===== src/rtl/debounce_pkg.sv =====
`timescale 1ns/1ps
`default_nettype none
// ============================================================================
// Module   : debounce_pkg
// Purpose  : Shared types and constants for the debounce block.
// Revision : 1.0 - initial release
// ============================================================================
package debounce_pkg;

  typedef enum logic {
    STABLE = 1'b0,
    QUAL   = 1'b1
  } debounce_state_e;

  localparam int GlitchCntWidth = 8;

endpackage
`default_nettype wire


===== src/rtl/debounce.sv =====
`timescale 1ns/1ps
`default_nettype none
// ============================================================================
// Module   : debounce
// Purpose  : Debounces a synchronized level; emits rise/fall pulses.
//            Define DEBOUNCE_GLITCH_CNT_EN to add the saturating glitch_cnt_o.
// Revision : 1.0 - initial release
// ============================================================================
module debounce
  import debounce_pkg::*;
#(
  parameter int   StableCycles = 4,
  parameter logic ResetLevel   = 1'b0
) (
  input  logic       clk_i,
  input  logic       rst_ni,
  input  logic       din_i,
  output logic       level_o,
  output logic       rise_o,
  output logic       fall_o,
  output logic       busy_o
`ifdef DEBOUNCE_GLITCH_CNT_EN
  ,
  output logic [GlitchCntWidth-1:0] glitch_cnt_o
`endif
);

  localparam int CntWidth = $clog2(StableCycles + 1);
  localparam logic [CntWidth-1:0] c_cnt_last = CntWidth'(StableCycles - 1);
  localparam logic [CntWidth-1:0] c_cnt_one  = CntWidth'(1);

  if (StableCycles < 1) begin : g_param_check
    $fatal(1, "debounce: StableCycles must be >= 1");
  end

  debounce_state_e     r_state, w_state_nxt;
  logic [CntWidth-1:0] r_cnt, w_cnt_nxt;
  logic                r_level, w_level_nxt;
  logic                r_rise, w_rise_nxt;
  logic                r_fall, w_fall_nxt;
  logic                w_differ;
  logic                w_glitch;

  assign w_differ = (din_i != r_level);

  always_comb begin
    w_state_nxt = r_state;
    w_cnt_nxt   = r_cnt;
    w_level_nxt = r_level;
    w_rise_nxt  = 1'b0;
    w_fall_nxt  = 1'b0;
    w_glitch    = 1'b0;
    case (r_state)
      STABLE: begin
        if (!w_differ) begin
          w_cnt_nxt = '0;
        end else if (StableCycles == 1) begin
          w_level_nxt = din_i;
          w_rise_nxt  = din_i;
          w_fall_nxt  = ~din_i;
        end else begin
          w_state_nxt = QUAL;
          w_cnt_nxt   = c_cnt_one;
        end
      end
      QUAL: begin
        if (w_differ) begin
          if (r_cnt == c_cnt_last) begin
            w_level_nxt = din_i;
            w_rise_nxt  = din_i;
            w_fall_nxt  = ~din_i;
            w_state_nxt = STABLE;
            w_cnt_nxt   = '0;
          end else begin
            w_cnt_nxt = r_cnt + c_cnt_one;
          end
        end else begin
          // Input fell back before qualifying: drop all accumulated credit.
          w_state_nxt = STABLE;
          w_cnt_nxt   = '0;
          w_glitch    = 1'b1;
        end
      end
      default: begin
        w_state_nxt = STABLE;
        w_cnt_nxt   = '0;
      end
    endcase
  end

  always_ff @(posedge clk_i or negedge rst_ni) begin
    if (!rst_ni) begin
      r_state <= STABLE;
      r_cnt   <= '0;
      r_level <= ResetLevel;
      r_rise  <= 1'b0;
      r_fall  <= 1'b0;
    end else begin
      r_state <= w_state_nxt;
      r_cnt   <= w_cnt_nxt;
      r_level <= w_level_nxt;
      r_rise  <= w_rise_nxt;
      r_fall  <= w_fall_nxt;
    end
  end

  assign level_o = r_level;
  assign rise_o  = r_rise;
  assign fall_o  = r_fall;
  assign busy_o  = (r_state == QUAL);

`ifdef DEBOUNCE_GLITCH_CNT_EN
  logic [GlitchCntWidth-1:0] r_glitch_cnt;

  always_ff @(posedge clk_i or negedge rst_ni) begin
    if (!rst_ni) begin
      r_glitch_cnt <= '0;
    end else if (w_glitch && (r_glitch_cnt != '1)) begin
      r_glitch_cnt <= r_glitch_cnt + 1'b1;
    end
  end

  assign glitch_cnt_o = r_glitch_cnt;
`else
  logic w_unused_glitch;
  assign w_unused_glitch = w_glitch;
`endif

endmodule
`default_nettype wire


===== config.mk =====
export PLATFORM = asap7
export DESIGN_NAME = debounce
export DESIGN_NICKNAME = d
export VERILOG_FILES = /design/src/rtl/debounce_pkg.sv /design/src/rtl/debounce.sv
export SDC_FILE = /design/constraint.sdc
export NUM_CORES = 1
export LEC_CHECK = 0
export ABC_CLOCK_PERIOD_IN_PS = 160
export BUFFER_PORTS_ARGS = -buffer_cell BUFx2_ASAP7_75t_R
export CORE_AREA = 1 1 5.1 5.3
export CORNER = BC
export DETAILED_ROUTE_END_ITERATION = 7
export DIE_AREA = 0 0 6.1 6.3
export SLEW_MARGIN = 40
export SYNTH_ARGS = -nofsm -noshare
export SYNTH_HDL_FRONTEND = slang
export SYNTH_SLANG_ARGS = --single-unit
export TNS_END_PERCENT = 20

===== constraint.sdc =====
# times in ps, capacitances in fF
create_clock -name clk_i -period 160 [get_ports clk_i]
set_clock_uncertainty 5 [all_clocks]
set_input_delay 8 -clock clk_i [delete_from_list [all_inputs] [get_ports clk_i]]
set_output_delay 8 -clock clk_i [all_outputs]
set_load 1 [all_outputs]

Word-level counts from Yosys, hierarchy flattened
Index checks and enable logic that the tools add are counted.
W data, S select, Z words.
{ "totals": {"in_bits": 3, "wordCells": 25, "out_inout_bits": 4, "register_bits": 7} }
{ "op_classes": {"n_reduce_logical": 1, "n_eq_ne": 2, "bitwise": 2, "add_sub_neg": 1, "n_mux": 14} }
{ "op_table": {"columns": ["operator", "n"], "rows": [
  ["$mux W1", 10],
  ["$mux W3", 2],
  ["$pmux W3 S2", 1],
  ["$add A3 B1 Y3 const B", 1],
  ["$eq A3 B2 Y1 const B", 1],
  ["$reduce_and A3 Y1", 1],
  ["$not A1 Y1", 2],
  ["$pmux W1 S2", 1],
  ["$ne A1 B1 Y1", 1]
]} }

Depth between registers and ports, before layout
Gate-level depths: netlist of run 1.
{ "logic_depth": {"word_depth": 4, "mapped_depth": 3, "mapped_depth_nobuf": 3} }

Least setup slack after synthesis of run 1
Ideal clock, no wire load.
{ "synth_timing": {"path_type": "reg-to-reg", "from": "register r_state (netlist: busy_o)", "to": "register r_rise (netlist: rise_o)", "setup_ps": 14.8, "required_time_ps": 140.2, "slack_ps": 32.3, "path_stages_with_launch": 4, "t_arrival_ps": 107.9, "synth_period_minus_slack_ps": 127.7, "n_path_buf": 0, "path_cell_list": "DFFASRHQNx1 > INVx4 > AND4x2 > AND3x2"} }
{ "synth_between": {"elab_chain_cells": 1} }
{ "synth_rtl": {"columns": ["item", "line_no", "source"], "rows": [
  ["start: declaration", "debounce.sv:36", "debounce_state_e r_state, w_state_nxt;"],
  ["start signal: assignment", "debounce.sv:99", "r_state <= w_state_nxt;"],
  ["$mux W1", "debounce.sv:53", "case (r_state)"],
  ["via w_rise_nxt", "debounce.sv:39", "logic r_rise, w_rise_nxt;"],
  ["end signal: assignment", "debounce.sv:102", "r_rise <= w_rise_nxt;"],
  ["end: declaration", "debounce.sv:39", null]
]} }
The timed path passes the listed nets, and every way through them passes these cells.
A chain may end at the register's enable or synchronous reset.

Worst setup path after layout of run 1
{ "layout_timing": {"from": "register r_cnt[0]", "to": "register r_fall (netlist: fall_o)"} }
{ "layout_between": {"elab_chain_cells": 4} }
{ "layout_rtl": {"columns": ["item", "line_no", "source"], "rows": [
  ["start: declaration", "debounce.sv:37", "logic [CntWidth-1:0] r_cnt, w_cnt_nxt;"],
  ["start signal: assignment", "debounce.sv:100", "r_cnt <= w_cnt_nxt;"],
  ["$eq A3 B2 Y1", "debounce.sv:68", "if (r_cnt == c_cnt_last) begin"],
  ["$mux W1", "debounce.sv:68", null],
  ["$mux W1", "debounce.sv:67", "if (w_differ) begin"],
  ["$mux W1", "debounce.sv:53", null],
  ["via w_fall_nxt", "debounce.sv:40", "logic r_fall, w_fall_nxt;"],
  ["end signal: assignment", "debounce.sv:103", "r_fall <= w_fall_nxt;"],
  ["end: declaration", "debounce.sv:40", null]
]} }
The timed path passes the listed nets, and every way through them passes these cells.

==> summary.md, run 1 <==
| Metric | Value |
|---|---|
| WS Path Type | `reg -> reg` |
| RR Startpoint | `r_cnt[0]` |
| M2 usage | `0.04767` |
| Detail Route Antenna Nets | `0` |
| Total core area | `16.40 sq um` |
| Post-CTS Setup Inserts | `0` |
| Synth Flop Type | `DFFASRHQNx1` |
| Normalized max-slew margin | `0.8743` |
| WP data required | `about 170 ps` |
| Compound-Gate Fraction of Synth Area | `0.04502` |
| M2 Wirelength | `25 microns` |
| Power per cell area | `between 30,000 and 40,000 nW/um^2` |
| CP Capture Type | `flop` |
| Synth async-reset ratio | `1.000` |
| Post-synth cell types | `14` |
| M3 usage | `0.05289` |
| Syn Area/Cell | `roughly 0.16 sq um` |
| Seq/Total Area, Yosys | `0.5852` |
| Initial Utilization | `0.2764` |
| Total Die Area | `between 30 and 40 sq um` |
| Iteration-0 DRC count of the detailed router | `0` |
| Vias post-DR | `310` |
| XOR/XNOR Fraction of Synth Area | `0.07074` |
| Pin count of the biggest net entering global routing | `8` |
| LEAKAGE | `approximately 2.7 nW` |
| Hold Fails Final Rpt | `0` |
| Largest family of logic cells by synthesized area | `simple AND/OR/NAND/NOR gates` |
| Final GP Congestion | `about 0.49` |
| CTS root buffer | `BUFx2` |
| Fmax | `around 7500 MHz` |
| Hold wc startpoint | `din_i` |
| CTS buffer count | `3` |
| Avg WL per Cell | `~0.94 microns` |
| Outcome | `finished clean` |
| CTS tree | `done` |
| Critical path arrival | `approximately 140 ps` |
| P&R area growth vs syn | `47.60%` |
| Placed instance count | `slightly above 70` |
| Slew Viols, Final | `0` |
| Ports | `7` |
| Layout fillers | `just under 90` |
| End of the critical path | `fall_o` |
| Peak VDD IR | `between 0.006 and 0.007 V` |
| Yosys warning count | `1` |
| Mapped Cells | `29` |
| Global-route wire length before repair | `123 microns` |
| Post-Route WL | `around 74 microns` |
| # rows | `15` |
| Post-DP HPWL | `52.50 microns` |
| Clock Tree Buf Depth | `2` |
| Adder and majority gate portion of the synthesized area | `0` |
| Height of the chip | `6.300 microns` |
| Final period util | `0.8389` |
| Drt drc | `0` |
| Gr usage total | `0.02738` |
| Internal cell power | `roughly 0.00017 W` |
| Grt ovf | `0` |
| Sequential Power Share | `0.414` |
| Gates resized, CTS repair | `0` |
| Final Util | `0.4080` |
| Slew @ Worst Pin | `slightly above 40 ps` |
| Simple-gate area share of the yosys netlist | `0.2026` |
| WL M4 | `around 4 microns` |
| H-tree depth | `1` |
| Top post-synthesis cells by area | `DFFASRHQNx1, INVx1, AND4x2, AND3x2, OA21x2` |
| Sw Share | `0.3488` |
| Cts hold-fix bufs | `4` |
| Hold crit path type | `in -> reg` |
| Port buffer count | `6` |
| Clk sink count | `7` |
| Via-to-Cell Ratio | `approximately 3.9` |
| Clock share of power | `0.218` |
| GR Layer Usage M4 | `0.008028` |
| Finish-stage setup viols | `0` |
| Area leader, netlist | `DFFASRHQNx1` |
| Comb power frac | `0.368` |
| Pre-antenna DRT Iters | `1` |
| Worst-Skew Late Latency | `between 20 and 30 ps` |
| FF-to-FF path depth | `3` |
| Commonest cells in the synthesized netlist | `DFFASRHQNx1, INVx1, AND3x2, AND4x2, OA21x2` |
| Yosys top cell area share | `0.5852` |
| Worst R2R End | `fall_o` |
| Startpoint types | `flop` |
| Chip width | `6.100 microns` |
| Routed wl M3 | `~37 microns` |
| Net switching power | `about 0.000093 W` |
| CTS clk-pin slew, worst paths | `between 10 and 15 ps` |
| Vias in the first global route | `320` |
| Max-Cap Viols | `0` |
| Grt peak-use layer | `M3` |
| Share of layout cells above drive strength 1 | `0.5102` |
| Crit Path Max Fanout | `6` |
| Setup TNS | `0 ps` |
| Layout Cells excl Fill | `79` |
| Fin nets | `53` |
| RSZ-0062 raised after global routing | `false` |
| #FFs+latches synth | `7` |
| Cell Area, Synth | `4.534 sq um` |
| R2R setup slack | `about 26 ps` |
| Crit path from | `r_cnt[0]` |
| Min Tclk post-route | `approximately 130 ps` |
| Diodes inserted | `0` |
==> cell type report <==
type / instances / area, sq um / share of cell area
Sequential cell: 7 / 2.654 / 0.3965
Multi-Input combinational cell: 13 / 1.443 / 0.2157
Tap cell: 30 / 0.8748 / 0.1307
Timing Repair Buffer: 10 / 0.7290 / 0.1089
Inverter: 8 / 0.3937 / 0.05882
Tie cell: 7 / 0.3062 / 0.04575
Clock buffer: 4 / 0.2916 / 0.04357
==> worst min-delay path by stage <==
stage | end | slack, ps | cells past startpoint
6_report | rise_o | 2 | 3
5_1_grt | rise_o | 2 | 3
4_1_cts | rise_o | 1 | 3
3_5_place_dp | r_cnt[0] | 8 | 1
3_3_place_gp | r_cnt[0] | 8 | 1
2_1_floorplan | busy_o | -14 | 0
==> cell usage in the layout (no fill, tap or decap) <==
master,count
BUFx2,14
INVx1,7
DFFASRHQNx1,7
TIEHIx1,7
OA21x2,2
AND4x2,2
AND3x2,2
INVx4,1
XNOR2x2,1
XOR2x2,1
AND3x1,1
OR2x2,1
OR4x1,1
AND2x2,1
OR5x1,1
==> worst max-delay path: stages (launching register included) <==
cell	delay, ps
DFFASRHQNx1	55
INVx1	11
AND4x2	28
AND3x2	21
==> per-stage QoR <==
step	worst slack (ps)	hold WS, ps	power, W	cell area, sq um
finish	25.77	1.654	0.0002669	6.692
global route	23.48	1.612	0.0002762	6.692
CTS	26.33	1.398	0.0002672	6.692
detailed placement	28.73	8.246	0.0002065	6.109
global placement	29.47	8.310	0.0002061	6.109
floorplan	32.28	-13.90	0.0001841	4.797
==> metal layers <==
metal  vias up  share of wire
M1         124              -
M2         164           0.34
M3          15           0.50
M4           7          0.054
M5           0          0.081
M6           0              0
M7           -              0
==> flip-flops by register name, indices dropped and copies added, names as in the netlist <==
name / count
r_cnt: 3
busy_o: 1
fall_o: 1
level_o: 1
rise_o: 1
==> power groups by stage <==
| stage | clock network, W | logic (W) | registers (W) |
|---|---|---|---|
| 6_report | 0.0000583 | 0.0000982 | 0.000110 |
| 2_1_floorplan | 0 | 0.0000755 | 0.000109 |
| 3_5_place_dp | 0 | 0.0000953 | 0.000111 |
| 5_1_grt | 0.0000621 | 0.000102 | 0.000112 |
| 3_3_place_gp | 0 | 0.0000951 | 0.000111 |
| 4_1_cts | 0.0000593 | 0.0000980 | 0.000110 |
==> cell families after synthesis <==
family	Yosys count
compound gates	2
xor+xnor	2
buf+inv	8
flops	7
other cells	1
simple gates	9
(Power assumes the default switching activity.)
==> inputs of run 2 (changes only) <==
Settings changed: ABC_CLOCK_PERIOD_IN_PS 160 to 125.
Clock period 160 ps to 125 ps, I/O delays scaled along.
==> summary.md, run 2 (same netlist as run 1, synthesis figures left out) <==
| Metric | Value |
|---|---|
| P&R area growth vs syn | `57.57%` |
| Initial Utilization | `0.2764 (unchanged)` |
| Crit path from | `busy_o` |
| CTS root buffer | `BUFx2` |
| WP data required | `134 ps (-35 ps)` |
| Final Power | `0.0003809 W (+43%)` |
| Setup TNS | `-2.402 ps (-2.402 ps)` |
| Most flops, register | `r_cnt` |
| Slew @ Worst Pin | `31.80 ps (-8.431 ps)` |
| Grt ovf | `0 (unchanged)` |
| Diodes inserted | `0 (unchanged)` |
| End of the critical path | `rise_o` |
| Chip width | `6.100 microns (unchanged)` |
| Gr usage total | `0.02794 (+0.0005676)` |
| Commonest non-fill, non-tap cell in the layout | `BUFx2` |
| Pre-antenna DRT Iters | `1 (unchanged)` |
| Min Tclk post-route | `126.0 ps (-8.228 ps)` |
| Layout fillers | `83 (-6.7%)` |
| Max reg flops | `3 (unchanged)` |
| CTS tree | `done` |
| Register area | `2.654 sq um (unchanged)` |
| H-tree depth | `1 (unchanged)` |
| Critical path, cell by cell | `INVx4 -> AND4x2 -> AND3x2` |
| Most frequent cells in the layout | `BUFx2, INVx1, DFFASRHQNx1, TIEHIx1, BUFx3` |
| Comb power frac | `0.474 (+0.106)` |
| Clock Tree Buf Depth | `2 (unchanged)` |
| Post-Route WL | `76 microns (+2.7%)` |
| Height of the chip | `6.300 microns (unchanged)` |
| Crit-path slowest cell | `DFFASRHQNx1` |
| Pin count of the biggest net entering global routing | `8 (unchanged)` |
| Total core area | `16.40 sq um (unchanged)` |
| Global-route wire length before repair | `128 microns (+4.1%)` |
| Worst-Skew Late Latency | `27 ps (about the same)` |
| Share of layout cells above drive strength 1 | `0.5556 (+0.04535)` |
| RSZ-0062 raised after global routing | `true` |
| RR Startpoint | `busy_o` |
| Via-to-Cell Ratio | `3.988 (+1.6%)` |
| CTS buffer count | `3 (unchanged)` |
| # rows | `15 (unchanged)` |
| Vias post-DR | `335 (+8.1%)` |
| Slew Viols, Final | `0 (unchanged)` |
| Crit path buf inv count | `1 (unchanged)` |
| FF-to-FF path depth | `3 (unchanged)` |
| Multi-input gate area | `1.443 sq um (unchanged)` |
| CTS clk-pin slew, worst paths | `11 ps (about the same)` |
| WS Path Type | `reg -> reg` |
| Critical path's largest stage delay | `51 ps (-4 ps)` |
| Normalized max-slew margin | `0.9006 (+0.02635)` |
| Worst R2R End | `rise_o` |
| Clk sink count | `7 (unchanged)` |
| Detail Route Antenna Nets | `0 (unchanged)` |
| Final GP Congestion | `0.4801 (-1.1%)` |
| Post-CTS Setup Inserts | `0 (unchanged)` |
| Max-Cap Viols | `0 (unchanged)` |
| Sequential Power Share | `0.331 (-0.083)` |
| Crit Path Max Fanout | `3 (-3)` |
| Net switching power | `0.0001270 W (+36%)` |
| Fin nets | `58 (+9.4%)` |
| Ports | `7 (unchanged)` |
| Critical path arrival | `135 ps (-8 ps)` |
| Internal cell power | `0.0002539 W (+46%)` |
| CP Capture Type | `flop` |
| Fmax | `7937 MHz (+6.5%)` |
| Failing checks | `negative setup slack` |
| Finish-stage setup viols | `3 (+3)` |
| Vias in the first global route | `333 (+4.1%)` |
| Worst path depth | `3 (unchanged)` |
| Final Util | `0.4356 (+0.02756)` |
| Final period util | `1.008 (+0.1691)` |
| Power per cell area | `53,320 nW/um^2 (+34%)` |
| Clock share of power | `0.195 (-0.023)` |
| Final Worst Setup Slack | `-0.9975 ps (-26.77 ps)` |
| Peak VDD IR | `0.006983 V (+15%)` |
| Delay-heaviest family, CP | `flip-flops` |
| Drt drc | `0 (unchanged)` |
| Avg WL per Cell | `0.9048 microns (-3.4%)` |
| Total Die Area | `38.43 sq um (unchanged)` |
| Startpoint types | `flop` |
| Port buffer count | `6 (unchanged)` |
| Iteration-0 DRC count of the detailed router | `0 (unchanged)` |
| R2R setup slack | `-1 ps (-27 ps)` |
| Hold crit path type | `in -> async` |
| Hold Fails Final Rpt | `0 (unchanged)` |
| Post-DP HPWL | `56.70 microns (+8.0%)` |
| Sw Share | `0.3335 (-0.01530)` |
| Outcome | `complete, but fails checks` |
| LEAKAGE | `3.124 nW (+15%)` |
## run 2: cell count changes in the layout (fill, tap and decap cells not counted), sizes merged
cell,before,now
BUF,14,19
## run 2: worst min-delay path: stages
cell and delay [ps]:
BUFx2 10, BUFx2 11, BUFx2 11, BUFx2 19
## run 2: worst min path at each step
stage	from	endpoint
after CTS	rst_ni	busy_o
final	rst_ni	r_cnt[1]
after global routing	rst_ni	r_cnt[1]
after detailed placement	rst_ni	busy_o
after floorplan	rst_ni	busy_o
after global placement	rst_ni	busy_o
## run 2: layout make-up
cell class | instances | area share
clock buffer | 4 | 0.04082
inverter | 8 | 0.05510
multi-input combinational | 13 | 0.2020
sequential | 7 | 0.3714
tap | 30 | 0.1224
tie | 7 | 0.04286
timing repair buffer | 15 | 0.1653
## run 2: layer usage
metal	part of all wire	up-vias	track usage	wire length, microns
M6	0	0	0	0
M3	0.47	16	0.04963	36
M2	0.34	177	0.05274	26
M4	0.092	8	0.008028	7
M5	0.079	0	0.02829	6
M1	-	134	-	-
M7	0	-	0	0
## run 2: repair_timing
item / CTS / global route
cloned: 0 / 0
endpoints found under the hold margin: 9 / 0
resized for setup: 0 / 1
setup endpoints to repair: 2 / 3
hold buffers: 5 / 0
## run 2: per-stage QoR
step	setup slack (ps)	hold WS (ps)	area [sq um]	std cells
6_report	-0.9975	3.192	7.144	84
5_1_grt	-3.634	3.872	7.144	84
4_1_cts	-0.3354	2.696	7.115	84
3_5_place_dp	2.552	6.590	6.459	75
3_3_place_gp	2.963	6.567	6.459	75
2_1_floorplan	-2.716	-15.65	4.797	35
## run 2: power by group through the flow
stage	combinational [W]	clock [W]	sequential, W
finish	0.000181	0.0000741	0.000126
global route	0.000188	0.0000779	0.000128
CTS	0.000177	0.0000750	0.000126
detailed placement	0.000173	0	0.000128
global placement	0.000173	0	0.000127
floorplan	0.0000966	0	0.000139
==> inputs of run 3 (changes only) <==
Settings changed: ABC_AREA from default to 1.
==> summary.md, run 3 <==
| Metric | Value |
|---|---|
| Hold crit path type | `in -> async` |
| Power per cell area | `54,640 nW/um^2 (+2.5%)` |
| Chip width | `6.100 microns (unchanged)` |
| Post-DP HPWL | `60.70 microns (+7.1%)` |
| Total core area | `16.40 sq um (unchanged)` |
| WS Path Type | `reg -> reg` |
| Port buffer count | `6 (unchanged)` |
| Syn Area/Cell | `0.1595 sq um (+2.0%)` |
| Startpoint types | `flop` |
| Normalized max-slew margin | `0.9050 (+0.004406)` |
| Internal cell power | `0.0002450 W (-3.5%)` |
| Via-to-Cell Ratio | `3.884 (-2.6%)` |
| Hold Fails Final Rpt | `0 (unchanged)` |
| RSZ-0062 raised after global routing | `false` |
| Pin count of the biggest net entering global routing | `8 (unchanged)` |
| Worst-Skew Late Latency | `27 ps (about the same)` |
| CP Capture Type | `flop` |
| H-tree depth | `1 (unchanged)` |
| Vias post-DR | `334 (-0.30%)` |
| Vias in the first global route | `324 (-2.7%)` |
| WP data required | `133 ps (about the same)` |
| Slew Viols, Final | `0 (unchanged)` |
| CTS clk-pin slew, worst paths | `11 ps (about the same)` |
| Post-synth cell types | `15 (+1)` |
| Seq/Total Area, Yosys | `0.5200 (-0.06521)` |
| Most flops, register | `r_cnt` |
| Initial Utilization | `0.3111 (+0.03469)` |
| Mapped Cells | `32 (+10%)` |
| Area post-placement | `6.853 sq um (+6.1%)` |
| P&R area growth vs syn | `49.14%` |
| Finish-stage setup viols | `0 (-3)` |
| Yosys top cell area share | `0.5200 (-0.06521)` |
| Drt drc | `0 (unchanged)` |
| Outcome | `finished clean` |
| Slew @ Worst Pin | `30.39 ps (-1.410 ps)` |
| Top-count cell post-synth | `DFFASRHQNx1` |
| CTS tree | `done` |
| Crit-path slowest cell | `DFFASRHQNx1` |
| Delay-heaviest family, CP | `flip-flops` |
| Sw Share | `0.4109 (+0.07741)` |
| Critical path's largest stage delay | `43 ps (-8 ps)` |
| Fmax | `8466 MHz (+6.7%)` |
| Iteration-0 DRC count of the detailed router | `1 (+1)` |
| Most frequent cells in the layout | `BUFx2, DFFASRHQNx1, TIEHIx1, INVx1, BUFx3` |
| Grt ovf | `0 (unchanged)` |
| Yosys warning count | `1 (unchanged)` |
| Critical path, cell by cell | `BUFx3 -> XOR2x2 -> AOI21x1` |
| Peak VDD IR | `0.009335 V (+34%)` |
| # rows | `15 (unchanged)` |
| Cell Area, Synth | `5.103 sq um (+13%)` |
| Commonest cells in the synthesized netlist | `DFFASRHQNx1, INVx1` |
| #FFs+latches synth | `7 (unchanged)` |
| Max-Cap Viols | `0 (unchanged)` |
| LEAKAGE | `3.162 nW (+1.2%)` |
| Clock share of power | `0.177 (-0.018)` |
| Ports | `7 (unchanged)` |
| Synth async-reset ratio | `1.000 (unchanged)` |
| Detail Route Antenna Nets | `0 (unchanged)` |
| Avg WL per Cell | `0.8721 microns (-3.6%)` |
| CTS buffer count | `3 (unchanged)` |
| Height of the chip | `6.300 microns (unchanged)` |
| Diodes inserted | `0 (unchanged)` |
| Final Power | `0.0004158 W (+9.2%)` |
| Net switching power | `0.0001709 W (+35%)` |
| Commonest non-fill, non-tap cell in the layout | `BUFx2` |
| Top post-synthesis cells by area | `DFFASRHQNx1, NOR3x1, NOR2x2, INVx1, AOI21x1` |
| Global-route wire length before repair | `138 microns (+7.8%)` |
| Critical path arrival | `127 ps (-8 ps)` |
| Max reg flops | `3 (unchanged)` |
| Post-Route WL | `75 microns (-1.3%)` |
| Clk sink count | `7 (unchanged)` |
| Comb power frac | `0.516 (+0.042)` |
| Min Tclk post-route | `118.1 ps (-7.876 ps)` |
| Final GP Congestion | `0.4573 (-4.7%)` |
| Gr usage total | `0.03025 (+0.002307)` |
| Clock Tree Buf Depth | `2 (unchanged)` |
| Crit path buf inv count | `1 (unchanged)` |
| Fin area | `7.611 sq um (+6.5%)` |
| Crit Path Max Fanout | `4 (+1)` |
| Area leader, netlist | `DFFASRHQNx1` |
| Layout fillers | `94 (+13%)` |
| Share of layout cells above drive strength 1 | `0.4464 (-0.1091)` |
| Synth Flop Type | `DFFASRHQNx1` |
| Final period util | `0.9450 (-0.06301)` |
| Fin nets | `60 (+3.4%)` |
| CTS root buffer | `BUFx2` |
| Total Die Area | `38.43 sq um (unchanged)` |
| Pre-antenna DRT Iters | `2 (+1)` |
| Setup TNS | `0 ps (+2.402 ps)` |
| Sequential Power Share | `0.307 (-0.024)` |
-- run 3: kinds of logic after synthesis --
group	after synthesis	synth area share
AOI/OAI and AO/OA	4	0.09143
xor gates and xnor gates	1	0.03143
buffers and inverters	7	0.06571
DFF	7	0.5200
other	1	0.008571
and+or+nand+nor	12	0.2829
-- run 3: worst paths after layout --
path,to,slack [ps],depth (start not counted),from
worst max-delay path,r_cnt[0],7,3,level_o
worst min-delay path,r_cnt[2],3,4,rst_ni
worst max register to register,r_cnt[0],7,3,level_o
worst min register to register,r_cnt[2],46,1,r_cnt[2]
max in group asynchronous,busy_o,100,4,rst_ni
min in group clk_i,level_o,7,4,din_i
-- run 3: tightest hold or removal path, cell delays in order --
cell and delay [ps]:
BUFx2 10, BUFx2 11, BUFx2 11, BUFx2 19
-- run 3: per-stage QoR --
stage	setup WS, ps	hold slack (ps)	util	instances
after floorplan	5.260	-15.65	-	38
after global placement	9.517	6.534	0.4178	76
after detailed placement	8.377	6.513	0.4178	76
after CTS	1.351	3.454	0.4587	85
after global routing	3.315	4.585	0.4640	86
final	6.879	3.057	0.4640	86
-- run 3: repair_timing --
action | in CTS | in global routing
setup buffers | 1 | 1
gates resized for setup | 0 | 0
hold buffers | 4 | 0
hold endpoints to repair | 9 | 0
setup endpoints to repair | 1 | 1
-- run 3: final cells by class --
cell class | instances | area [sq um] | area share
Sequential cell | 7 | 2.654 | 0.3487
Tap cell | 30 | 0.8748 | 0.1149
Multi-Input combinational cell | 17 | 2.070 | 0.2720
Timing Repair Buffer | 14 | 1.079 | 0.1418
Tie cell | 7 | 0.3062 | 0.04023
Inverter | 7 | 0.3353 | 0.04406
Clock buffer | 4 | 0.2916 | 0.03831
-- run 3: layer usage --
metal | track usage | routed length (microns) | vias to the layer above
M3 | 0.04638 | 33 | 18
M1 | - | - | 137
M4 | 0.02179 | 8 | 7
M2 | 0.06405 | 28 | 172
M6 | 0 | 0 | 0
M7 | 0 | 0 | -
M5 | 0.02067 | 4 | 0
-- run 3: power groups by stage --
stage	combinational [W]	clock (W)	sequential (W)
after floorplan	0.000135	0	0.000142
after global placement	0.000185	0	0.000138
after detailed placement	0.000186	0	0.000139
after CTS	0.000202	0.0000742	0.000134
after global routing	0.000227	0.0000766	0.000130
final	0.000215	0.0000736	0.000128
